The PDK used here is IHP SG13G2 with a modified .lib file: the timing, capacitance and power values were changed, while the .lef, .gds and wire RC files are unchanged. All results below are for the modified .lib, and differ from what the original PDK gives.

[src/rtl/clock_disp_pkg.sv]
// Shared constants and helpers for the time-of-day seven-segment display stage.
// Segment patterns are active-high, bit0 = a ... bit6 = g.
package clock_disp_pkg;

    localparam logic [6:0] SEG_0    = 7'h3F;
    localparam logic [6:0] SEG_1    = 7'h06;
    localparam logic [6:0] SEG_2    = 7'h5B;
    localparam logic [6:0] SEG_3    = 7'h4F;
    localparam logic [6:0] SEG_4    = 7'h66;
    localparam logic [6:0] SEG_5    = 7'h6D;
    localparam logic [6:0] SEG_6    = 7'h7D;
    localparam logic [6:0] SEG_7    = 7'h07;
    localparam logic [6:0] SEG_8    = 7'h7F;
    localparam logic [6:0] SEG_9    = 7'h6F;
    localparam logic [6:0] SEG_DASH = 7'h40;
    localparam logic [6:0] SEG_OFF  = 7'h00;

    localparam logic [2:0] DIG_SEC_ONES = 3'd0;
    localparam logic [2:0] DIG_SEC_TENS = 3'd1;
    localparam logic [2:0] DIG_MIN_ONES = 3'd2;
    localparam logic [2:0] DIG_MIN_TENS = 3'd3;
    localparam logic [2:0] DIG_HR_ONES  = 3'd4;
    localparam logic [2:0] DIG_HR_TENS  = 3'd5;

    typedef struct packed {
        logic       err;
        logic [3:0] tens;
        logic [3:0] ones;
    } split_t;

    // Repeated compare-subtract of ten; six rounds cover every 6-bit value.
    function automatic split_t split_field(input logic [5:0] value, input logic [5:0] max_value);
        split_t     r;
        logic [5:0] rem;
        rem    = value;
        r.tens = 4'd0;
        for (int k = 0; k < 6; k++) begin
            if (rem >= 6'd10) begin
                rem    = rem - 6'd10;
                r.tens = r.tens + 4'd1;
            end
        end
        r.ones = 4'(rem);
        r.err  = (value > max_value);
        return r;
    endfunction

endpackage

[src/rtl/clock_seg_display_seg7_encode.sv]
// Decimal digit to active-high seven-segment pattern; the dash flag overrides the digit.
module seg7_encode
    import clock_disp_pkg::*;
(
    input  logic [3:0] digit,
    input  logic       dash,
    output logic [6:0] pattern
);

    always_comb begin
        pattern = SEG_OFF;
        if (dash) begin
            pattern = SEG_DASH;
        end else begin
            case (digit)
                4'd0:    pattern = SEG_0;
                4'd1:    pattern = SEG_1;
                4'd2:    pattern = SEG_2;
                4'd3:    pattern = SEG_3;
                4'd4:    pattern = SEG_4;
                4'd5:    pattern = SEG_5;
                4'd6:    pattern = SEG_6;
                4'd7:    pattern = SEG_7;
                4'd8:    pattern = SEG_8;
                4'd9:    pattern = SEG_9;
                default: pattern = SEG_OFF;
            endcase
        end
    end

endmodule

[src/rtl/clock_seg_display.sv]
// Six-digit multiplexed HH MM SS display driver with a per-frame input snapshot,
// anti-ghosting guard interval and a colon that blinks with the seconds.
module clock_seg_display
    import clock_disp_pkg::*;
#(
    parameter int CLK_HZ         = 50_000_000,
    parameter int SCAN_HZ        = 1000,
    parameter int GUARD_CYC      = 4,
    parameter int LZ_SUPPRESS    = 1,
    parameter int SEG_ACTIVE_LOW = 1,
    parameter int AN_ACTIVE_LOW  = 1
) (
    input  logic       clock,
    input  logic       reset,
    input  logic [5:0] sec,
    input  logic [5:0] min,
    input  logic [4:0] hour,
    input  logic       blank,
    output logic [5:0] an,
    output logic [6:0] seg,
    output logic       dp,
    output logic [2:0] digit_idx
);

    localparam int               SCAN_DIV  = CLK_HZ / SCAN_HZ;
    localparam int               DIV_W     = $clog2(SCAN_DIV);
    localparam logic [DIV_W-1:0] DIV_LAST  = DIV_W'(SCAN_DIV - 1);
    localparam logic [DIV_W-1:0] GUARD_END = DIV_W'(GUARD_CYC);
    localparam logic [5:0]       AN_OFF    = (AN_ACTIVE_LOW != 0) ? 6'h3F : 6'h00;
    localparam logic [6:0]       SEG_DARK  = (SEG_ACTIVE_LOW != 0) ? 7'h7F : 7'h00;
    localparam logic             DP_DARK   = (SEG_ACTIVE_LOW != 0);

    logic [DIV_W-1:0] div_cnt_q, div_cnt_d;
    logic [2:0]       digit_idx_q, digit_idx_d;
    logic [5:0]       sec_sh_q, sec_sh_d, min_sh_q, min_sh_d;
    logic [4:0]       hour_sh_q, hour_sh_d;
    logic             first_q, first_d;
    logic [5:0]       an_q, an_d;
    logic [6:0]       seg_q, seg_d;
    logic             dp_q, dp_d;

    logic             terminal, load;
    logic [5:0]       sec_v, min_v;
    logic [4:0]       hour_v;
    split_t           sec_s, min_s, hr_s;
    logic [3:0]       enc_digit;
    logic             enc_dash;
    logic [6:0]       enc_pattern;
    logic [5:0]       an_on;
    logic             dp_on, lead_dark;

    always_comb begin
        terminal    = (div_cnt_q == DIV_LAST);
        div_cnt_d   = terminal ? '0 : div_cnt_q + 1'b1;
        digit_idx_d = digit_idx_q;
        if (terminal) begin
            digit_idx_d = (digit_idx_q == DIG_HR_TENS) ? DIG_SEC_ONES : digit_idx_q + 3'd1;
        end
        load      = first_q || (terminal && digit_idx_q == DIG_HR_TENS);
        sec_sh_d  = load ? sec  : sec_sh_q;
        min_sh_d  = load ? min  : min_sh_q;
        hour_sh_d = load ? hour : hour_sh_q;
        first_d   = 1'b0;
    end

    // On the first cycle out of reset the shadows are loading; show that value directly.
    always_comb begin
        sec_v  = first_q ? sec  : sec_sh_q;
        min_v  = first_q ? min  : min_sh_q;
        hour_v = first_q ? hour : hour_sh_q;
        sec_s  = split_field(sec_v, 6'd59);
        min_s  = split_field(min_v, 6'd59);
        hr_s   = split_field({1'b0, hour_v}, 6'd23);

        enc_digit = 4'd0;
        enc_dash  = 1'b0;
        case (digit_idx_q)
            DIG_SEC_ONES: begin enc_digit = sec_s.ones; enc_dash = sec_s.err; end
            DIG_SEC_TENS: begin enc_digit = sec_s.tens; enc_dash = sec_s.err; end
            DIG_MIN_ONES: begin enc_digit = min_s.ones; enc_dash = min_s.err; end
            DIG_MIN_TENS: begin enc_digit = min_s.tens; enc_dash = min_s.err; end
            DIG_HR_ONES:  begin enc_digit = hr_s.ones;  enc_dash = hr_s.err;  end
            DIG_HR_TENS:  begin enc_digit = hr_s.tens;  enc_dash = hr_s.err;  end
            default:      begin enc_digit = 4'd0;       enc_dash = 1'b0;      end
        endcase
    end

    seg7_encode u_encode (
        .digit   (enc_digit),
        .dash    (enc_dash),
        .pattern (enc_pattern)
    );

    always_comb begin
        lead_dark = (LZ_SUPPRESS != 0) && (hr_s.tens == 4'd0) && !hr_s.err;
        an_on     = 6'd1 << digit_idx_q;
        if (blank || (div_cnt_q < GUARD_END) || (digit_idx_q == DIG_HR_TENS && lead_dark)) begin
            an_on = 6'd0;
        end
        dp_on = !sec_v[0] && (digit_idx_q == DIG_MIN_ONES || digit_idx_q == DIG_HR_ONES);
        an_d  = (AN_ACTIVE_LOW != 0)  ? ~an_on       : an_on;
        seg_d = (SEG_ACTIVE_LOW != 0) ? ~enc_pattern : enc_pattern;
        dp_d  = (SEG_ACTIVE_LOW != 0) ? ~dp_on       : dp_on;
    end

    always_ff @(posedge clock or posedge reset) begin
        if (reset) begin
            div_cnt_q   <= '0;
            digit_idx_q <= DIG_SEC_ONES;
            sec_sh_q    <= 6'd0;
            min_sh_q    <= 6'd0;
            hour_sh_q   <= 5'd0;
            first_q     <= 1'b1;
            an_q        <= AN_OFF;
            seg_q       <= SEG_DARK;
            dp_q        <= DP_DARK;
        end else begin
            div_cnt_q   <= div_cnt_d;
            digit_idx_q <= digit_idx_d;
            sec_sh_q    <= sec_sh_d;
            min_sh_q    <= min_sh_d;
            hour_sh_q   <= hour_sh_d;
            first_q     <= first_d;
            an_q        <= an_d;
            seg_q       <= seg_d;
            dp_q        <= dp_d;
        end
    end

    assign an        = an_q;
    assign seg       = seg_q;
    assign dp        = dp_q;
    assign digit_idx = digit_idx_q;

endmodule

[config.mk]
export PLATFORM = ihp-sg13g2
export DESIGN_NAME = clock_seg_display
export DESIGN_NICKNAME = d
export VERILOG_FILES = /design/src/rtl/clock_disp_pkg.sv /design/src/rtl/clock_seg_display_seg7_encode.sv /design/src/rtl/clock_seg_display.sv
export SDC_FILE = /design/constraint.sdc
export NUM_CORES = 1
export LEC_CHECK = 0
export CAP_MARGIN = 20
export CORE_ASPECT_RATIO = 0.7
export CORE_UTILIZATION = 60
export CTS_CLUSTER_DIAMETER = 100
export DETAILED_ROUTE_END_ITERATION = 12
export DONT_BUFFER_PORTS = 1
export LIB_FILES = /design/modified/sg13g2_stdcell_typ_1p20V_25C.lib
export PLACE_DENSITY = 0.87
export SYNTH_ARGS = -nofsm -noshare
export SYNTH_HDL_FRONTEND = slang
export SYNTH_HIERARCHICAL = 1
export SYNTH_SLANG_ARGS = --single-unit
[constraint.sdc]
create_clock -name clock -period 2.4 [get_ports clock]
set_input_delay 0.36 -clock clock [delete_from_list [all_inputs] [get_ports clock]]
set_output_delay 0.36 -clock clock [all_outputs]
set_load 0.1 [all_outputs]
[ihp-sg13g2_excerpts/config.mk]
# Excerpt of ihp-sg13g2/config.mk
# The design's config.mk overrides what is set with ?=.
export DONT_USE_CELLS += \
sg13g2_lgcp_1 \
sg13g2_sighold \
sg13g2_slgcp_1 \
sg13g2_dfrbp_2
export CORE_MARGIN ?= 17.5
export PLACE_DENSITY ?= 0.65
export MIN_ROUTING_LAYER    ?= Metal2
export MAX_ROUTING_LAYER    ?= Metal5
[ihp-sg13g2_excerpts/tech.lef]
# Excerpt of ihp-sg13g2/lef/sg13g2_tech.lef
LAYER Metal2
  TYPE ROUTING ;
  DIRECTION VERTICAL ;
  PITCH 0.48 ;
  WIDTH 0.20 ;
END Metal2
LAYER Metal3
  TYPE ROUTING ;
  DIRECTION HORIZONTAL ;
  PITCH 0.42 ;
  WIDTH 0.20 ;
END Metal3
LAYER Metal4
  TYPE ROUTING ;
  DIRECTION VERTICAL ;
  PITCH 0.48 ;
  WIDTH 0.20 ;
END Metal4
LAYER Metal5
  TYPE ROUTING ;
  DIRECTION HORIZONTAL ;
  PITCH 0.42 ;
  WIDTH 0.20 ;
END Metal5
# Excerpt of ihp-sg13g2/lef/sg13g2_stdcell.lef
SITE CoreSite
  CLASS CORE ;
  SIZE 0.48 BY 3.78 ;
END CoreSite
[ihp-sg13g2_excerpts/setRC.tcl]
# Excerpt of ihp-sg13g2/setRC.tcl
# kohm/um and pF/um, for estimates until the routed wires are extracted.
set_layer_rc -layer Metal2 -resistance 2.53519E-03 -capacitance 1.69121E-04
set_layer_rc -layer Metal3 -resistance 1.54329E-03 -capacitance 1.82832E-04
set_layer_rc -layer Metal4 -resistance 6.31424E-04 -capacitance 1.66454E-04
set_layer_rc -layer Metal5 -resistance 6.84051E-04 -capacitance 8.57431E-05
set_wire_rc -signal -resistance 2.07259E-03 -capacitance 1.73072E-04
set_wire_rc -clock -resistance 2.48603E-03 -capacitance 1.44812E-04
[ihp-sg13g2_excerpts/modified/cells.lib]
/* Modified .lib (not the original IHP SG13G2 values) */
/* Excerpt of the modified library that the flow read. Cells: for some kinds of gate, the type with
   the most instances after synthesis of the first run. It also covers part of the worst setup path
   after layout of the first run. Delay tables are given for some arcs of that path, cut to the rows
   and columns near its slews and loads. Of an arc's conditions, only those that set its delay on
   the path are kept. The other tables are samples, cut to their first index points. Other cells,
   attributes and tables are omitted. */
/* /design/modified/sg13g2_stdcell_typ_1p20V_25C.lib (modified) */
library (sg13g2_stdcell_typ_1p20V_25C) {
  delay_model : table_lookup;
  capacitive_load_unit (1,pf);
  leakage_power_unit : "1pW";
  time_unit : "1ns";
  voltage_unit : "1V";
  nom_voltage : 1.2;
  power_lut_template (POWER_7x7ds1) {
    variable_1 : input_transition_time;
    variable_2 : total_output_net_capacitance;
  }
  lu_table_template (TIMING_DELAY_7x7ds1) {
    variable_1 : input_net_transition;
    variable_2 : total_output_net_capacitance;
  }
  power_lut_template (passive_POWER_7x1ds1) {
    variable_1 : input_transition_time;
  }
  cell (sg13g2_a21oi_1) {
    area : 9.072;
    cell_leakage_power : 67.5414;
    pin (Y) {
      direction : "output";
      function : "!((A1*A2)+B1)";
    }
    pin (A1) {
      direction : "input";
      capacitance : 0.00277281;
      rise_capacitance : 0.00274705;
      fall_capacitance : 0.00279857;
    }
    pin (A2) {
      direction : "input";
      capacitance : 0.00280553;
      rise_capacitance : 0.00284815;
      fall_capacitance : 0.00276291;
    }
    pin (B1) {
      direction : "input";
      capacitance : 0.00264803;
      rise_capacitance : 0.0027129;
      fall_capacitance : 0.00258317;
    }
  }
  cell (sg13g2_a22oi_1) {
    area : 10.8486;
    pin (Y) {
      direction : "output";
      function : "!((A1*A2)+(B1*B2))";
      timing () {
        related_pin : "B1";
        timing_sense : negative_unate;
        timing_type : combinational;
        when : "(A1 * !A2)";
        cell_rise (TIMING_DELAY_7x7ds1) {
          index_1 ("0.0186, 0.0966, 0.174");
          index_2 ("0.001, 0.0234, 0.039");
          values ( \
            "0.0575823, 0.191178, 0.282281", \
            "0.0884695, 0.227479, 0.318864", \
            "0.109538, 0.26223, 0.354352" \
          );
        }
      }
    }
    pin (A1) {
      direction : "input";
      capacitance : 0.00285532;
      rise_capacitance : 0.00283412;
      fall_capacitance : 0.00287652;
    }
    pin (A2) {
      direction : "input";
      capacitance : 0.00284803;
      rise_capacitance : 0.0028953;
      fall_capacitance : 0.00280078;
    }
    pin (B1) {
      direction : "input";
      capacitance : 0.00279484;
      rise_capacitance : 0.00292105;
      fall_capacitance : 0.00266864;
    }
    pin (B2) {
      direction : "input";
      capacitance : 0.00277416;
      rise_capacitance : 0.00283249;
      fall_capacitance : 0.00271584;
    }
  }
  cell (sg13g2_and2_1) {
    area : 9.072;
    cell_leakage_power : 81.1899;
    pin (X) {
      direction : "output";
      function : "(A*B)";
      timing () {
        related_pin : "A";
        timing_sense : positive_unate;
        timing_type : combinational;
        cell_rise (TIMING_DELAY_7x7ds1) {
          index_1 ("0.0186, 0.0966, 0.174");
          index_2 ("0.001, 0.0234, 0.039");
          values ( \
            "0.0397785, 0.0810492, 0.107271", \
            "0.0590923, 0.100947, 0.127123", \
            "0.0717666, 0.114117, 0.140429" \
          );
        }
      }
    }
    pin (A) {
      direction : "input";
      capacitance : 0.00264426;
      rise_capacitance : 0.00264614;
      fall_capacitance : 0.00264237;
    }
    pin (B) {
      direction : "input";
      capacitance : 0.00263756;
      rise_capacitance : 0.00269308;
      fall_capacitance : 0.00258205;
    }
  }
  cell (sg13g2_buf_1) {
    area : 7.2576;
    cell_leakage_power : 82.7377;
    pin (X) {
      direction : "output";
      function : "A";
      timing () {
        related_pin : "A";
        timing_sense : positive_unate;
        timing_type : combinational;
        cell_rise (TIMING_DELAY_7x7ds1) {
          index_1 ("0.0186, 0.0966, 0.174");
          index_2 ("0.001, 0.0234, 0.039, 0.0648, 0.108");
          values ( \
            "0.0273355, 0.0634233, 0.0873901, 0.12695, 0.193033", \
            "0.0456359, 0.0820754, 0.106081, 0.14558, 0.211763", \
            "0.0570834, 0.0939284, 0.117889, 0.157453, 0.223549" \
          );
        }
      }
    }
    pin (A) {
      direction : "input";
      capacitance : 0.00199178;
      rise_capacitance : 0.0020176;
      fall_capacitance : 0.00196596;
    }
  }
  cell (sg13g2_dfrbpq_1) {
    area : 48.9888;
    cell_leakage_power : 275.679;
    pin (Q) {
      direction : "output";
      function : "IQ";
      timing () {
        related_pin : "CLK";
        timing_sense : non_unate;
        timing_type : rising_edge;
        cell_rise (TIMING_DELAY_7x7ds1) {
          index_1 ("0.0186, 0.0966");
          index_2 ("0.001, 0.0234, 0.039, 0.0648");
          values ( \
            "0.107855, 0.152874, 0.182762, 0.232352", \
            "0.133779, 0.179194, 0.209162, 0.258506" \
          );
        }
      }
    }
    pin (CLK) {
      direction : "input";
      capacitance : 0.00238192;
      rise_capacitance : 0.00255364;
      fall_capacitance : 0.00218159;
      internal_power () {
        rise_power (passive_POWER_7x1ds1) {
          index_1 ("0.0186, 0.0966");
          values ( \
            "0.0117096, 0.0113001" \
          );
        }
      }
    }
    pin (D) {
      direction : "input";
      capacitance : 0.00122087;
      rise_capacitance : 0.0012122;
      fall_capacitance : 0.00122956;
    }
    pin (RESET_B) {
      direction : "input";
      capacitance : 0.00437453;
      rise_capacitance : 0.00438307;
      fall_capacitance : 0.00436741;
    }
    ff (IQ,IQN) {
      clear : "RESET_B'";
      clocked_on : "CLK";
      next_state : "D";
    }
  }
  cell (sg13g2_inv_1) {
    area : 5.4432;
    cell_leakage_power : 49.1425;
    pin (Y) {
      direction : "output";
      function : "!(A)";
      timing () {
        related_pin : "A";
        timing_sense : negative_unate;
        timing_type : combinational;
        cell_rise (TIMING_DELAY_7x7ds1) {
          index_1 ("0.0186, 0.0966");
          index_2 ("0.001, 0.0234");
          values ( \
            "0.0168631, 0.0696155", \
            "0.0326634, 0.104451" \
          );
        }
      }
    }
    pin (A) {
      direction : "input";
      capacitance : 0.00249468;
      rise_capacitance : 0.0025397;
      fall_capacitance : 0.00244967;
    }
  }
  cell (sg13g2_mux2_1) {
    area : 18.144;
    cell_leakage_power : 197.071;
    pin (X) {
      direction : "output";
      function : "(!S*A0)+(S*A1)";
      timing () {
        related_pin : "A0";
        timing_sense : positive_unate;
        timing_type : combinational;
        cell_rise (TIMING_DELAY_7x7ds1) {
          index_1 ("0.0186, 0.0966, 0.174");
          index_2 ("0.001, 0.0234, 0.039");
          values ( \
            "0.0466575, 0.0883638, 0.114579", \
            "0.0676308, 0.109534, 0.135806", \
            "0.081903, 0.124333, 0.15069" \
          );
        }
      }
      internal_power () {
        related_pin : "S";
        rise_power (POWER_7x7ds1) {
          index_1 ("0.0186, 0.0966, 0.174");
          index_2 ("0.001, 0.0234");
          values ( \
            "0.00953061, 0.00993024", \
            "0.0094347, 0.00981407", \
            "0.00940194, 0.00970697" \
          );
        }
      }
    }
    pin (A0) {
      direction : "input";
      capacitance : 0.00264152;
      rise_capacitance : 0.00268186;
      fall_capacitance : 0.00260118;
    }
    pin (A1) {
      direction : "input";
      capacitance : 0.00274038;
      rise_capacitance : 0.00278056;
      fall_capacitance : 0.0027002;
    }
    pin (S) {
      direction : "input";
      capacitance : 0.00479779;
      rise_capacitance : 0.00484176;
      fall_capacitance : 0.00475383;
    }
  }
  cell (sg13g2_nand2_1) {
    area : 7.2576;
    cell_leakage_power : 80.4331;
    pin (Y) {
      direction : "output";
      function : "!(A*B)";
    }
    pin (A) {
      direction : "input";
      capacitance : 0.00352083;
      rise_capacitance : 0.00357172;
      fall_capacitance : 0.00346995;
    }
    pin (B) {
      direction : "input";
      capacitance : 0.00363331;
      rise_capacitance : 0.00377716;
      fall_capacitance : 0.00348944;
    }
  }
  cell (sg13g2_nand4_1) {
    area : 10.8864;
    pin (Y) {
      direction : "output";
      function : "!(A*B*C*D)";
      timing () {
        related_pin : "D";
        timing_sense : negative_unate;
        timing_type : combinational;
        cell_fall (TIMING_DELAY_7x7ds1) {
          index_1 ("0.0966, 0.174");
          index_2 ("0.0234, 0.039, 0.0648");
          values ( \
            "0.211689, 0.301413, 0.449532", \
            "0.228808, 0.318925, 0.467021" \
          );
        }
      }
    }
    pin (A) {
      direction : "input";
      capacitance : 0.00350266;
      rise_capacitance : 0.00354101;
      fall_capacitance : 0.00346429;
    }
    pin (B) {
      direction : "input";
      capacitance : 0.00367261;
      rise_capacitance : 0.00379052;
      fall_capacitance : 0.0035547;
    }
    pin (C) {
      direction : "input";
      capacitance : 0.00369547;
      rise_capacitance : 0.00382887;
      fall_capacitance : 0.00356206;
    }
    pin (D) {
      direction : "input";
      capacitance : 0.00365919;
      rise_capacitance : 0.00380795;
      fall_capacitance : 0.00351045;
    }
  }
  cell (sg13g2_nor2_1) {
    area : 7.2576;
    cell_leakage_power : 73.8019;
    pin (Y) {
      direction : "output";
      function : "!(A+B)";
      timing () {
        related_pin : "B";
        timing_sense : negative_unate;
        timing_type : combinational;
        cell_fall (TIMING_DELAY_7x7ds1) {
          index_1 ("0.0186, 0.0966");
          index_2 ("0.001, 0.0234");
          values ( \
            "0.0179897, 0.0604673", \
            "0.0354211, 0.0982204" \
          );
        }
      }
    }
    pin (A) {
      direction : "input";
      capacitance : 0.00374004;
      rise_capacitance : 0.00370498;
      fall_capacitance : 0.00377509;
    }
    pin (B) {
      direction : "input";
      capacitance : 0.00359044;
      rise_capacitance : 0.00368111;
      fall_capacitance : 0.00349977;
    }
  }
  cell (sg13g2_o21ai_1) {
    area : 9.072;
    cell_leakage_power : 97.5128;
    pin (Y) {
      direction : "output";
      function : "!((A1+A2)*B1)";
      timing () {
        related_pin : "A1";
        timing_sense : negative_unate;
        timing_type : combinational;
        cell_rise (TIMING_DELAY_7x7ds1) {
          index_1 ("0.0966, 0.174, 0.3294");
          index_2 ("0.001, 0.0234");
          values ( \
            "0.0943948, 0.253472", \
            "0.112745, 0.280927", \
            "0.138778, 0.331176" \
          );
        }
      }
      internal_power () {
        related_pin : "B1";
        rise_power (POWER_7x7ds1) {
          index_1 ("0.0186, 0.0966, 0.174");
          index_2 ("0.001, 0.0234");
          values ( \
            "0.00286539, 0.00373432", \
            "0.0026059, 0.00333497", \
            "0.00285678, 0.00309022" \
          );
        }
      }
    }
    pin (A1) {
      direction : "input";
      capacitance : 0.00333783;
      rise_capacitance : 0.00342954;
      fall_capacitance : 0.00324613;
    }
    pin (A2) {
      direction : "input";
      capacitance : 0.00330719;
      rise_capacitance : 0.00349226;
      fall_capacitance : 0.00312212;
    }
    pin (B1) {
      direction : "input";
      capacitance : 0.00317753;
      rise_capacitance : 0.00326662;
      fall_capacitance : 0.00308844;
    }
  }
  cell (sg13g2_or2_1) {
    area : 9.072;
    cell_leakage_power : 134.427;
    pin (X) {
      direction : "output";
      function : "(A+B)";
      timing () {
        related_pin : "A";
        timing_sense : positive_unate;
        timing_type : combinational;
        cell_rise (TIMING_DELAY_7x7ds1) {
          index_1 ("0.0186, 0.0966, 0.174");
          index_2 ("0.001, 0.0234, 0.039");
          values ( \
            "0.0411477, 0.0893089, 0.121015", \
            "0.0682772, 0.11682, 0.148565", \
            "0.0857728, 0.134951, 0.166666" \
          );
        }
      }
    }
    pin (A) {
      direction : "input";
      capacitance : 0.00316;
      rise_capacitance : 0.0031479;
      fall_capacitance : 0.00317208;
    }
    pin (B) {
      direction : "input";
      capacitance : 0.00294031;
      rise_capacitance : 0.00300667;
      fall_capacitance : 0.00287395;
    }
  }
  cell (sg13g2_tiehi) {
    area : 7.2576;
    cell_leakage_power : 45.8722;
    pin (L_HI) {
      direction : "output";
      function : "1";
    }
  }
  cell (sg13g2_xnor2_1) {
    area : 14.5152;
    cell_leakage_power : 231.773;
    pin (Y) {
      direction : "output";
      function : "!(A^B)";
      timing () {
        related_pin : "A";
        timing_sense : non_unate;
        timing_type : combinational;
        cell_rise (TIMING_DELAY_7x7ds1) {
          index_1 ("0.0186, 0.0966");
          index_2 ("0.001, 0.0234");
          values ( \
            "0.0348135, 0.119306", \
            "0.0524402, 0.139893" \
          );
        }
      }
    }
    pin (A) {
      direction : "input";
      capacitance : 0.00522826;
      rise_capacitance : 0.00525913;
      fall_capacitance : 0.0051974;
    }
    pin (B) {
      direction : "input";
      capacitance : 0.00473213;
      rise_capacitance : 0.00475194;
      fall_capacitance : 0.00471232;
    }
  }
}
Results with the modified .lib:
Cells and area after synthesis of the first run, for the excerpt's cell types.
Cells by type: dfrbpq_1 (number 51, total area 2498.4 µm²); mux2_1 (number 38, total area 689.5 µm²); nor2_1 (number 29, total area 210.5 µm²); o21ai_1 (number 24, total area 217.7 µm²); nand2_1 (number 22, total area 159.7 µm²); inv_1 (number 22, total area 119.8 µm²); a21oi_1 (number 21, total area 190.5 µm²); a22oi_1 (number 11, total area 119.3 µm²); buf_1 (number 10, total area 72.6 µm²); xnor2_1 (number 9, total area 130.6 µm²); nand4_1 (number 7, total area 76.2 µm²); and2_1 (number 6, total area 54.4 µm²); or2_1 (number 3, total area 27.2 µm²); tiehi (number 1, total area 7.3 µm²); other types (21) (number 117, total area 1344.5 µm²); total (number 371, total area 5918.2 µm²).

Slew, load and delay along the final worst setup path of the first run. With extracted wires. A load is pins plus wire; the timer also models wire resistance, so a delay can differ from the table's value at that load.

Path kind: register to register. Clock arrival at the launching flip-flop: 0.1139 ns.

Arcs: dfrbpq_1 (timing arc CLK->Q, transitions rise->rise, input wire delay 0.0000 ns, input transition 0.0237 ns, fanout 8, output load 0.0350 pF, arc delay 0.1767 ns, arrival at the output 0.2906 ns); buf_1 (timing arc A->X, transitions rise->rise, input wire delay 0.0001 ns, input transition 0.1016 ns, fanout 7, output load 0.0369 pF, arc delay 0.1034 ns, arrival at the output 0.3941 ns); buf_1 (timing arc A->X, transitions rise->rise, input wire delay 0.0003 ns, input transition 0.0857 ns, fanout 6, output load 0.0285 pF, arc delay 0.0872 ns, arrival at the output 0.4816 ns); buf_1 (timing arc A->X, transitions rise->rise, input wire delay 0.0001 ns, input transition 0.0672 ns, fanout 8, output load 0.0410 pF, arc delay 0.1018 ns, arrival at the output 0.5835 ns); a21oi_1 (timing arc A1->Y, transitions rise->fall, input wire delay 0.0002 ns, input transition 0.0946 ns, fanout 5, output load 0.0267 pF, arc delay 0.1904 ns, arrival at the output 0.7741 ns); o21ai_1 (timing arc A1->Y, transitions fall->rise, input wire delay 0.0005 ns, input transition 0.1711 ns, fanout 1, output load 0.0057 pF, arc delay 0.1473 ns, arrival at the output 0.9219 ns); nand2_1 (timing arc A->Y, transitions rise->fall, input wire delay 0.0001 ns, input transition 0.1018 ns, fanout 1, output load 0.0036 pF, arc delay 0.0489 ns, arrival at the output 0.9709 ns); a221oi_1 (timing arc A1->Y, transitions fall->rise, input wire delay 0.0000 ns, input transition 0.0343 ns, fanout 1, output load 0.0060 pF, arc delay 0.1587 ns, arrival at the output 1.1296 ns); nand4_1 (timing arc D->Y, transitions rise->fall, input wire delay 0.0001 ns, input transition 0.1466 ns, fanout 7, output load 0.0307 pF, arc delay 0.2646 ns, arrival at the output 1.3942 ns); a21o_1 (timing arc B1->X, transitions fall->fall, input wire delay 0.0004 ns, input transition 0.2609 ns, fanout 1, output load 0.0063 pF, arc delay 0.1833 ns, arrival at the output 1.5779 ns); a22oi_1 (timing arc B1->Y, transitions fall->rise, input wire delay 0.0001 ns, input transition 0.0421 ns, fanout 1, output load 0.0058 pF, arc delay 0.0958 ns, arrival at the output 1.6737 ns); nor2_1 (timing arc B->Y, transitions rise->fall, input wire delay 0.0001 ns, input transition 0.0897 ns, fanout 1, output load 0.0015 pF, arc delay 0.0353 ns, arrival at the output 1.7091 ns).

Arrival: 1.7091 ns. Required time: 2.4359 ns. Setup slack: 0.7268 ns.

Results with the modified .lib:
==> reports/metrics.cfg, run 1 <==
[run_status]
status=finished, final reports clean

[routing]
drc=0
top_layer_used=Metal4
metal2Wirelength_mm=4.322
ant_nets=0
drt-wirelength-per-cell_um=24.91
drt_iter0_drc=160
routed_wirelength_mm=9.564
metal4_length_um=330
vias=2574
avgViaCountPerCell=6.703
dr.pass1.iters=4
metal3WireLength_mm=4.911

[floorplanning]
dieHeight_um=118.1
num_rows=21
fp.dieArea_sq_um=18150
nWellTaps=0
die_x_um=153.7
top_level_ports=37
core_sq_um=9373
initial_utilization=0.6314

[global_route]
grt_usage=0.07434
grt_pass1_wl_mm=15.67
antenna_found_initial=0
grt-ovfl-total=0
grt_max_degree=9
grt_pass1_vias=2620

[clock_network]
cts_max_path_buffers=2
cts-root-buf=buf_4
cts_made_buffers=9
clk_latency_ns=0.12
cts.sinks=51
postCtsResizedCells=0
cts-hold-fix-buffers=0
path_clk_slew_ns=0.03
post-cts-setup-buffers=0
h-tree-depth=3
cts_tree=done

[place]
io_buffers=0
dpl.hpwl_mm=7.638
dpl_cell_area_sq_um=5782
gp_congestion=0.4915

[logic_synthesis]
synth_commonest_cells=dfrbpq_1, mux2_1, nor2_1
syn_nets=391
synth_area_sq_um=5919
yosysMostFrequentCell=dfrbpq_1
ys_top_cells_by_area=dfrbpq_1, mux2_1, nor2b_1
synth_top_area_frac=0.4222
synth-warning-count=4
ys_seq_area_frac=0.4222
synth_cell_types=35
synthCells=371
synth_flop_cell=dfrbpq_1
ys_seq_elements=51
avgSynthCellArea_sq_um=15.95
yosysTopAreaCell=dfrbpq_1

[power]
combinationalPowerShare=0.219
p_int_mw=1.610
p_total_mw=2.086
ir_drop_mv=4.837
power_density_nw_per_um2=351.1
netSwitchingPower_uw=475.1
switching_share=0.2278
pwr-share-clk=0.154
pwr-share-seq=0.628
leakage_nw=186.4

[final_layout]
antenna_cells=0
final_core_util=0.6338
syn2layout_area_growth_pct=0.3679
fin_nets=401
layout-drive-gt1-share=0.04427
final_cell_area_sq_um=5940

[critical_path]
r2r_setup_slack_ns=0.73
crit_type=flop to flop
path_max_fanout=8
reg2reg_depth=11
max_stage_delay_ns=0.26
worstSetupStartpointType=flop
crit_top_cell=buf_1
worstPathCellList=buf_1 > buf_1 > buf_1 > a21oi_1 > o21ai_1 > nand2_1 > a221oi_1 > nand4_1 > a21o_1 > a22oi_1 > nor2_1
arrival_ns=1.71
r2r-start=first_q
critPathCaptureType=flop
r2r-end=seg[0]
critPathSlowestCell=nand4_1
required_ns=2.44

[timing]
hold_violations=0
min_period_ns=1.673
slew_viol_final=0
finalSetupTns_ns=0
tightest_slew_ns=0.4131
finalCritPeriodShare=0.6972
setup_viol=0
fmax_mhz=597.6
fanout_violations=0
fin_hold_ws_ns=0.1907
relSlewSlack=0.8353
skew_ns=0.003284
rsz0062_at_grt=no

[flow_run]
drv_cap=0

[hold_path]
min_from=div_cnt_q[10]
hold_end=div_cnt_q[10]
hold_depth=1
min_path_type=flop to flop

[cells by family (layout without fill, tap and decap cells)]
group                  after synthesis  count (layout)  synth area share
AND/OR/NAND/NOR                    150             150            0.2284
AO/OA/AOI/OAI                       69              69            0.1198
XOR/XNOR                            17              17           0.04170
flip-flops                          51              51            0.4222
other                                1               1          0.001226
buffers and inverters               45              58           0.07021
multiplexers                        38              38            0.1165
[power groups by stage]
stage	clock network, mW	registers, mW	logic (mW)
6_report	0.321	1.31	0.456
5_1_grt	0.360	1.31	0.489
4_1_cts	0.330	1.31	0.455
3_5_place_dp	0	1.32	0.454
3_3_place_gp	0	1.32	0.443
2_1_floorplan	0	1.31	0.430
[worst max path at each step]
stage / from / endpoint / slack [ns] / depth (start not counted)
global placement: min[3] / seg[3] / 0.83 / 9
detailed placement: first_q / seg[0] / 0.74 / 11
CTS: first_q / seg[0] / 0.74 / 11
floorplan: hour[1] / seg[0] / 1.05 / 10
global route: first_q / seg[4] / 0.55 / 12
finish: first_q / seg[0] / 0.73 / 11
[per-stage QoR]
| step | setup WS (ns) | std cells |
|---|---|---|
| 2_1_floorplan | 1.046 | 371 |
| 3_3_place_gp | 0.8262 | 370 |
| 3_5_place_dp | 0.7357 | 370 |
| 4_1_cts | 0.7385 | 384 |
| 5_1_grt | 0.5496 | 384 |
| 6_report | 0.7268 | 384 |
[state kept, by name, summed over array words and instances (netlist names)]
register,flops
first_q,1
digit_idx,3
dp,1
min_sh_q,6
div_cnt_q,16
hour_sh_q,5
an,6
sec_sh_q,6
seg,7
[area by class of cell]
| type | instances | area (sq um) |
|---|---|---|
| tie | 1 | 7.258 |
| clock buffer | 9 | 130.6 |
| clock inverter | 5 | 27.22 |
| timing repair buffer | 22 | 159.7 |
| multi-input combinational | 274 | 2997 |
| fill | 476 | 3433 |
| inverter | 22 | 119.8 |
| sequential | 51 | 2498 |
[worst max-delay path: cells and delay by family, from the launching register on]
| family | cells | cell delay, ns |
|---|---|---|
| AO/OA/AOI/OAI | 5 | 0.78 |
| buffers and inverters | 3 | 0.29 |
| flip-flops | 1 | 0.18 |
| AND/OR/NAND/NOR | 3 | 0.35 |
[layer usage]
metal   up-vias  global-route usage
Metal4        0                   0
Metal2     1170              0.1683
Metal5        -                   0
Metal3       68              0.1328
Metal1     1336                   -
[placed cells by master, fill, tap and decap left out]
| master | n |
|---|---|
| nand2b_2 | 1 |
| and4_1 | 2 |
| nor2_2 | 2 |
| or4_1 | 2 |
| nor2b_2 | 1 |
| o21ai_1 | 24 |
| dfrbpq_1 | 51 |
| inv_1 | 27 |
| a21oi_1 | 21 |
| nand3b_1 | 2 |
| tiehi | 1 |
| nor2_1 | 29 |
| a21o_1 | 4 |
| nand3_1 | 9 |
| or2_1 | 3 |
| a22oi_1 | 11 |
| nand4_1 | 7 |
| nor4_2 | 1 |
| nand2_1 | 22 |
| a221oi_1 | 6 |
| and3_1 | 2 |
| nand2b_1 | 14 |
| nor4_1 | 5 |
| xor2_1 | 8 |
| xnor2_1 | 9 |
| buf_4 | 9 |
| and2_1 | 6 |
| buf_1 | 22 |
| nor2b_1 | 26 |
| nor3_1 | 16 |
| a21oi_2 | 3 |
| mux2_1 | 38 |
Power figures use the tool's default switching activity.
==> run 2: changes to the inputs <==
Settings changed: ABC_AREA from default to 1, CORE_UTILIZATION 60 to 58, PLACE_DENSITY 0.87 to 0.88.
Clock period 2.4 ns to 1.45 ns, I/O delays scaled along.
Results with the modified .lib:
==> run 2 against run 1 <==
Effect of this change: the run now ends with setup timing unresolved; core utilization rose by 14 points; worst hold slack got worse by 0.015 ns; die area rose by 10%; critical path depth rose by 32; sequential share of layout area fell by 12 points; fmax fell by 20%; global-route usage rose by 1.5 points; clock power rose by 75%; total power rose to 2.8 times the previous value; clock-buffer cell count did not move; sequential power rose by 71%; final area rose by 42%; largest cell class unchanged.
==> reports/metrics.cfg, run 2 <==
[timing]
fanout_violations=0  ; unchanged
fmax_mhz=479.2  ; -20%
skew_ns=0.005620  ; +0.002337 ns
hold_violations=0  ; unchanged
finalSetupTns_ns=-4.341  ; -4.341 ns
setup_viol=7  ; +7
rsz0062_at_grt=yes
worst_slack_ns=-0.6366  ; -1.363 ns
slew_viol_final=0  ; unchanged
tightest_slew_ns=0.3470  ; -0.06608 ns
finalCritPeriodShare=1.439  ; +0.7419
relSlewSlack=0.8616  ; +0.02636
min_period_ns=2.087  ; +0.4134 ns

[logic_synthesis]
synth_xor_area_frac=0.06002  ; +0.01832
synth-simple-area-share=0.3671  ; +0.1386
ys_seq_elements=51  ; unchanged
syn_nets=547  ; +40%
synth-compound-area-share=0.07418  ; -0.04563
synth_commonest_cells=nand2_1, inv_1, nor2_1
avgSynthCellArea_sq_um=12.39  ; -22%
synth_area_sq_um=6530  ; +10%
yosysTopAreaCell=dfrbpq_1
ys_top_cells_by_area=dfrbpq_1, nand2_1, inv_1
synthMuxAreaShare=0.008336  ; -0.1082
synth_comb_area_leader=simple AND/OR/NAND/NOR gates
synth_flop_cell=dfrbpq_1
synth_top_area_frac=0.3826  ; -0.03955
synth_cell_types=34  ; -2.9%
synthCells=527  ; +42%
yosysMostFrequentCell=nand2_1
ys_seq_area_frac=0.3826  ; -0.03955
synth-warning-count=4  ; unchanged

[power]
ir_drop_mv=19.63  ; +310%
leakage_nw=167.2  ; -10%
power_density_nw_per_um2=683.2  ; +95%
p_total_mw=5.769  ; +180%

[final_layout]
antenna_cells=0  ; unchanged
ff_latch_area_sq_um=2500  ; about the same
largest_register=div_cnt_q
syn2layout_area_growth_pct=29.31
layout_common_cells=buf_1, nand2_1, inv_1
fillCellCount=489  ; +2.7%
layout_commonest_cell=buf_1
largest_reg_flops=16  ; unchanged
fin_nets=764  ; +91%
layout-drive-gt1-share=0.1633  ; +0.1190
final-instance-count-excl-fill=747  ; +95%
final_core_util=0.7694  ; +0.1356
multi_input_area_sq_um=3533  ; +18%

[clock_network]
cts.sinks=51  ; unchanged
h-tree-depth=3  ; unchanged
path_clk_slew_ns=0.03  ; about the same
cts_max_path_buffers=2  ; unchanged
cts-root-buf=buf_4
clk_latency_ns=0.12  ; about the same
cts_made_buffers=9  ; unchanged
cts_tree=done

[routing]
ant_nets=0  ; unchanged
vias=4025  ; +56%
routed_wirelength_mm=13.92  ; +46%
drt-wirelength-per-cell_um=18.63  ; -25%
avgViaCountPerCell=5.388  ; -20%
dr.pass1.iters=4  ; unchanged
drc=0  ; unchanged
drt_iter0_drc=257  ; +61%

[place]
gp_congestion=0.4901  ; -0.28%
placed_cells=672  ; +82%
io_buffers=0  ; unchanged
dpl.hpwl_mm=10.16  ; +33%
pre_cts_ws_ns=-0.6006  ; -1.336 ns

[critical_path]
crit_type=flop to flop
arrival_ns=2.13  ; +0.42 ns
max_stage_delay_ns=0.15  ; -0.11 ns
crit_top_cell=buf_1
critPathSlowestCell=dfrbpq_2
worstSetupStartpointType=flop
critPathCaptureType=flop
required_ns=1.49  ; -0.95 ns
critPathTopFamily=simple AND/OR/NAND/NOR gates
timing.critical_path.buf_inv=17  ; +14
path_max_fanout=8  ; unchanged

[hold_path]
min_path_type=input port to flop

[floorplanning]
fp.dieArea_sq_um=20030  ; +10%
num_rows=23  ; +9.5%
core_sq_um=10980  ; +17%
initial_utilization=0.5950  ; -0.03646
die_x_um=161.8  ; +5.3%
dieHeight_um=123.8  ; +4.8%
nWellTaps=0  ; unchanged
top_level_ports=37  ; unchanged

[global_route]
antenna_found_initial=0  ; unchanged
grt-ovfl-total=0  ; unchanged
grt_usage=0.08955  ; +0.01521
grt_max_degree=9  ; unchanged
grt_pass1_wl_mm=21.48  ; +37%
grt_pass1_vias=3782  ; +44%

[run_status]
violations=setup timing
status=complete, but fails checks

[flow_run]
drv_cap=0  ; unchanged

## run 2: timing repair
action / 4_1_cts / 5_1_grt
resized for setup: 20 / 41
hold buffers: 0 / 0
pin swaps: 28 / 36
gates cloned: 0 / 0
setup buffers: 31 / 32
setup endpoints to repair: 7 / 9
## run 2: path summary, 6_finish.rpt
| path | startpoint | slack, ns | to | cells after the start |
|---|---|---|---|---|
| min reg2reg | div_cnt_q[0] | 0.18 | div_cnt_q[0] | 1 |
| min in group asynchronous | reset | 0.27 | div_cnt_q[10] | 1 |
| max in group asynchronous | reset | 0.92 | sec_sh_q[0] | 3 |
| min | min[0] | 0.18 | min_sh_q[0] | 1 |
| max | first_q | -0.64 | seg[1] | 43 |
| max reg2reg | first_q | -0.64 | seg[1] | 43 |
## run 2: stage by stage
stage	area, sq um	hold slack (ns)
after CTS	8052	0.1694
after floorplan	6557	0.1680
after detailed placement	7581	0.1781
after global placement	7581	0.1748
final	8444	0.1760
after global routing	8444	0.1655
## run 2: cell type report
cell class,instances,area share
clock inverters,5,0.003223
repair buffers,217,0.2000
tie cells,1,0.0008595
clock buffers,9,0.01547
inverters,94,0.06596
multi-input cells,370,0.4183
flip-flops and latches,51,0.2961
## run 2: logic make-up (layout without fill, tap and decap cells)
group / after synthesis / in the layout
AND/OR/NAND/NOR: 290 / 290
buffers and inverters: 105 / 325
flip-flops: 51 / 51
AO/OA/AOI/OAI: 50 / 50
XOR/XNOR: 27 / 27
multiplexers: 3 / 3
other: 1 / 1
## run 2: worst register-to-register path, delay by kind of cell (launching register included)
family,cells,stage delay (ns)
xor gates and xnor gates,1,0.11
buffers and inverters,17,0.64
DFF,1,0.15
and+or+nand+nor,25,1.08
## run 2: report_power, final
group          switching, mW  total, mW  internal [mW]
Clock                  0.299      0.562          0.262
Combinational           1.60       2.97           1.37
Sequential            0.0204       2.24           2.22
## run 2: per-layer routing
| layer | vias to the layer above | share of wire | GRT usage | wire length [um] |
|---|---|---|---|---|
| Metal1 | 2103 | - | - | - |
| Metal2 | 1728 | 0.53 | 0.2353 | 7421 |
| Metal3 | 188 | 0.39 | 0.1323 | 5443 |
| Metal4 | 6 | 0.071 | 0.002933 | 993 |
| Metal5 | - | 0.0041 | 0 | 57 |
==> run 3: changes to the inputs <==
Settings changed: CAP_MARGIN 20 to 25, CORE_MARGIN from default to 22, SYNTH_HIERARCHICAL 1 to default.
Results with the modified .lib:
==> run 3 against run 2 <==
Effect of this change: the flow still finishes with violations (setup timing); area after synthesis is 0.78% lower; fmax is 6.2% higher; critical endpoint is now seg[3]; wire length is 4.6% lower; highest routed layer unchanged; core utilization is 2.9 points lower; worst hold slack worse by 0.0036 ns; largest cell class unchanged; sequential cell count stayed put; final area is 3.8% lower.
==> reports/metrics.cfg, run 3 <==
[run_status]
status=complete, but fails checks
violations=setup timing

[logic_synthesis]
synthMuxAreaShare=0.008401  ; +0.00006536
synth_top_area_frac=0.3856  ; +0.003000
synth-compound-area-share=0.07616  ; +0.001982
ys_seq_elements=51  ; unchanged
synth_comb_area_leader=simple AND/OR/NAND/NOR gates
synth_flop_cell=dfrbpq_1
avgSynthCellArea_sq_um=12.36  ; -0.21%
synth_cell_types=32  ; -5.9%
ys_top_cells_by_area=dfrbpq_1, nand2_1, inv_1
synth-warning-count=1  ; -3
synth_commonest_cells=nand2_1, inv_1, dfrbpq_1
yosysMostFrequentCell=nand2_1
yosysTopAreaCell=dfrbpq_1
synthCells=524  ; -0.57%
synth_area_sq_um=6479  ; -0.78%
ys_seq_area_frac=0.3856  ; +0.003000
synth_xor_area_frac=0.06273  ; +0.002711
synth-simple-area-share=0.3629  ; -0.004123
syn_nets=544  ; -0.55%

[timing]
setup_viol=7  ; unchanged
skew_ns=0.007106  ; +0.001486 ns
worst_slack_ns=-0.5143  ; +0.1223 ns
rsz0062_at_grt=yes
fmax_mhz=509.1  ; +6.2%
hold_violations=0  ; unchanged
tightest_slew_ns=0.3466  ; -0.0004315 ns
slew_viol_final=0  ; unchanged
relSlewSlack=0.8618  ; about the same
fin_hold_ws_ns=0.1724  ; -0.003633 ns
min_period_ns=1.964  ; -0.1223 ns
finalCritPeriodShare=1.355  ; -0.08437
fanout_violations=0  ; unchanged

[final_layout]
fillCellCount=525  ; +7.4%
multi_input_area_sq_um=3471  ; -1.7%
ff_latch_area_sq_um=2500  ; unchanged
syn2layout_area_growth_pct=25.40
antenna_cells=0  ; unchanged
layout-drive-gt1-share=0.1383  ; -0.02501
layout_common_cells=buf_1, nand2_1, inv_1
largest_reg_flops=16  ; unchanged
fin_nets=738  ; -3.4%
final_cell_area_sq_um=8125  ; -3.8%
largest_register=div_cnt_q
layout_commonest_cell=buf_1

[hold_path]
hold_depth=1  ; unchanged
min_path_type=input port to flop

[critical_path]
crit_start=first_q
arrival_ns=2.00  ; -0.13 ns
critPathTopFamily=simple AND/OR/NAND/NOR gates
max_stage_delay_ns=0.14  ; about the same
endpoint=seg[3]
required_ns=1.49  ; about the same
crit_type=flop to flop
crit_top_cell=nand2_2
worstSetupPathDepth=35  ; -19%
path_max_fanout=8  ; unchanged
reg2reg_depth=35  ; -19%
r2r-end=seg[3]
critPathCaptureType=flop
critPathSlowestCell=o21ai_1
timing.critical_path.buf_inv=10  ; -7
worstSetupStartpointType=flop
r2r-start=first_q
r2r_setup_slack_ns=-0.51  ; +0.12 ns

[routing]
vias=3892  ; -3.3%
ant_nets=0  ; unchanged
dr.pass1.iters=5  ; +1
drt_iter0_drc=262  ; +1.9%
drc=0  ; unchanged
avgViaCountPerCell=5.383  ; about the same
drt-wirelength-per-cell_um=18.36  ; -1.4%
routed_wirelength_mm=13.28  ; -4.6%

[floorplanning]
dieHeight_um=132.4  ; +7.0%
die_x_um=170.3  ; +5.3%
top_level_ports=37  ; unchanged
nWellTaps=0  ; unchanged
initial_utilization=0.5903  ; -0.004629
num_rows=23  ; unchanged
fp.dieArea_sq_um=22560  ; +13%
core_sq_um=10980  ; unchanged

[clock_network]
cts_made_buffers=9  ; unchanged
cts_max_path_buffers=2  ; unchanged
clk_latency_ns=0.12  ; about the same
cts-root-buf=buf_4
cts-hold-fix-buffers=0  ; unchanged
path_clk_slew_ns=0.03  ; about the same
cts.sinks=51  ; unchanged
cts_tree=done
h-tree-depth=3  ; unchanged

[power]
ir_drop_mv=13.33  ; -32%
power_density_nw_per_um2=639.4  ; -6.4%
leakage_nw=176.0  ; +5.2%
p_total_mw=5.195  ; -9.9%

[global_route]
grt_pass1_vias=3795  ; +0.34%
grt_max_degree=9  ; unchanged
grt_usage=0.07994  ; -0.009608
antenna_found_initial=0  ; unchanged
grt_pass1_wl_mm=21.62  ; +0.64%
grt-ovfl-total=0  ; unchanged

[place]
dpl.hpwl_mm=10.10  ; -0.55%
dpl_cell_area_sq_um=7555  ; -0.34%
io_buffers=0  ; unchanged
gp_congestion=0.5148  ; +5.0%

[flow_run]
drv_cap=0  ; unchanged

[run 3: metrics by stage]
step	utilization	TNS (ns)	worst slack, ns	cells
finish	0.7403	-3.402	-0.5143	723
global route	0.7403	-4.483	-0.6587	723
CTS	0.7259	-2.700	-0.4111	711
detailed placement	0.6884	-3.405	-0.5047	673
global placement	0.6884	-2.425	-0.3623	673
floorplan	-	-3.272	-0.4973	524
[run 3: routing by layer]
metal | track usage | routed length, um
Metal2 | 0.1967 | 6529
Metal5 | 0 | 1
Metal4 | 0.001814 | 892
Metal3 | 0.1292 | 5852
[run 3: how the worst min path moves through the flow]
| stage | from | to | slack, ns |
|---|---|---|---|
| floorplan | div_cnt_q[0] | div_cnt_q[0] | 0.17 |
| global placement | div_cnt_q[0] | div_cnt_q[0] | 0.17 |
| detailed placement | div_cnt_q[0] | div_cnt_q[0] | 0.18 |
| CTS | min[0] | min_sh_q[0] | 0.17 |
| global route | min[0] | min_sh_q[0] | 0.16 |
| finish | min[0] | min_sh_q[0] | 0.17 |
[run 3: kinds of logic after synthesis]
family	count (synthesis)
simple gates	287
buf+inv	103
compound gates	51
flops	51
xor+xnor	28
mux	3
other cells	1
[run 3: where the power goes]
part	internal [mW]	switching [mW]
combinational	1.06	1.34
sequential	2.19	0.0209
clock	0.279	0.299
[run 3: worst reg2reg max path, delay by kind of cell (launching register included)]
kind,cells,stage delay (ns)
DFF,1,0.13
buffers and inverters,10,0.40
xor gates and xnor gates,2,0.14
and+or+nand+nor,21,0.99
AOI/OAI and AO/OA,2,0.20
[run 3: final cells by class]
type                            instances  area share
Multi-Input combinational cell        369      0.4272
Inverter                               93     0.06476
Tie cell                                1   0.0008933
Clock buffer                           11     0.01787
Sequential cell                        51      0.3077
Clock inverter                          5    0.003350
Timing Repair Buffer                  193      0.1782
[run 3: repair_timing]
action	in CTS	in global routing
endpoints found under the setup margin	7	9
endpoints found under the hold margin	0	0
resized for setup	23	19
cloned	0	0
setup buffers	23	14
pin swaps	24	28
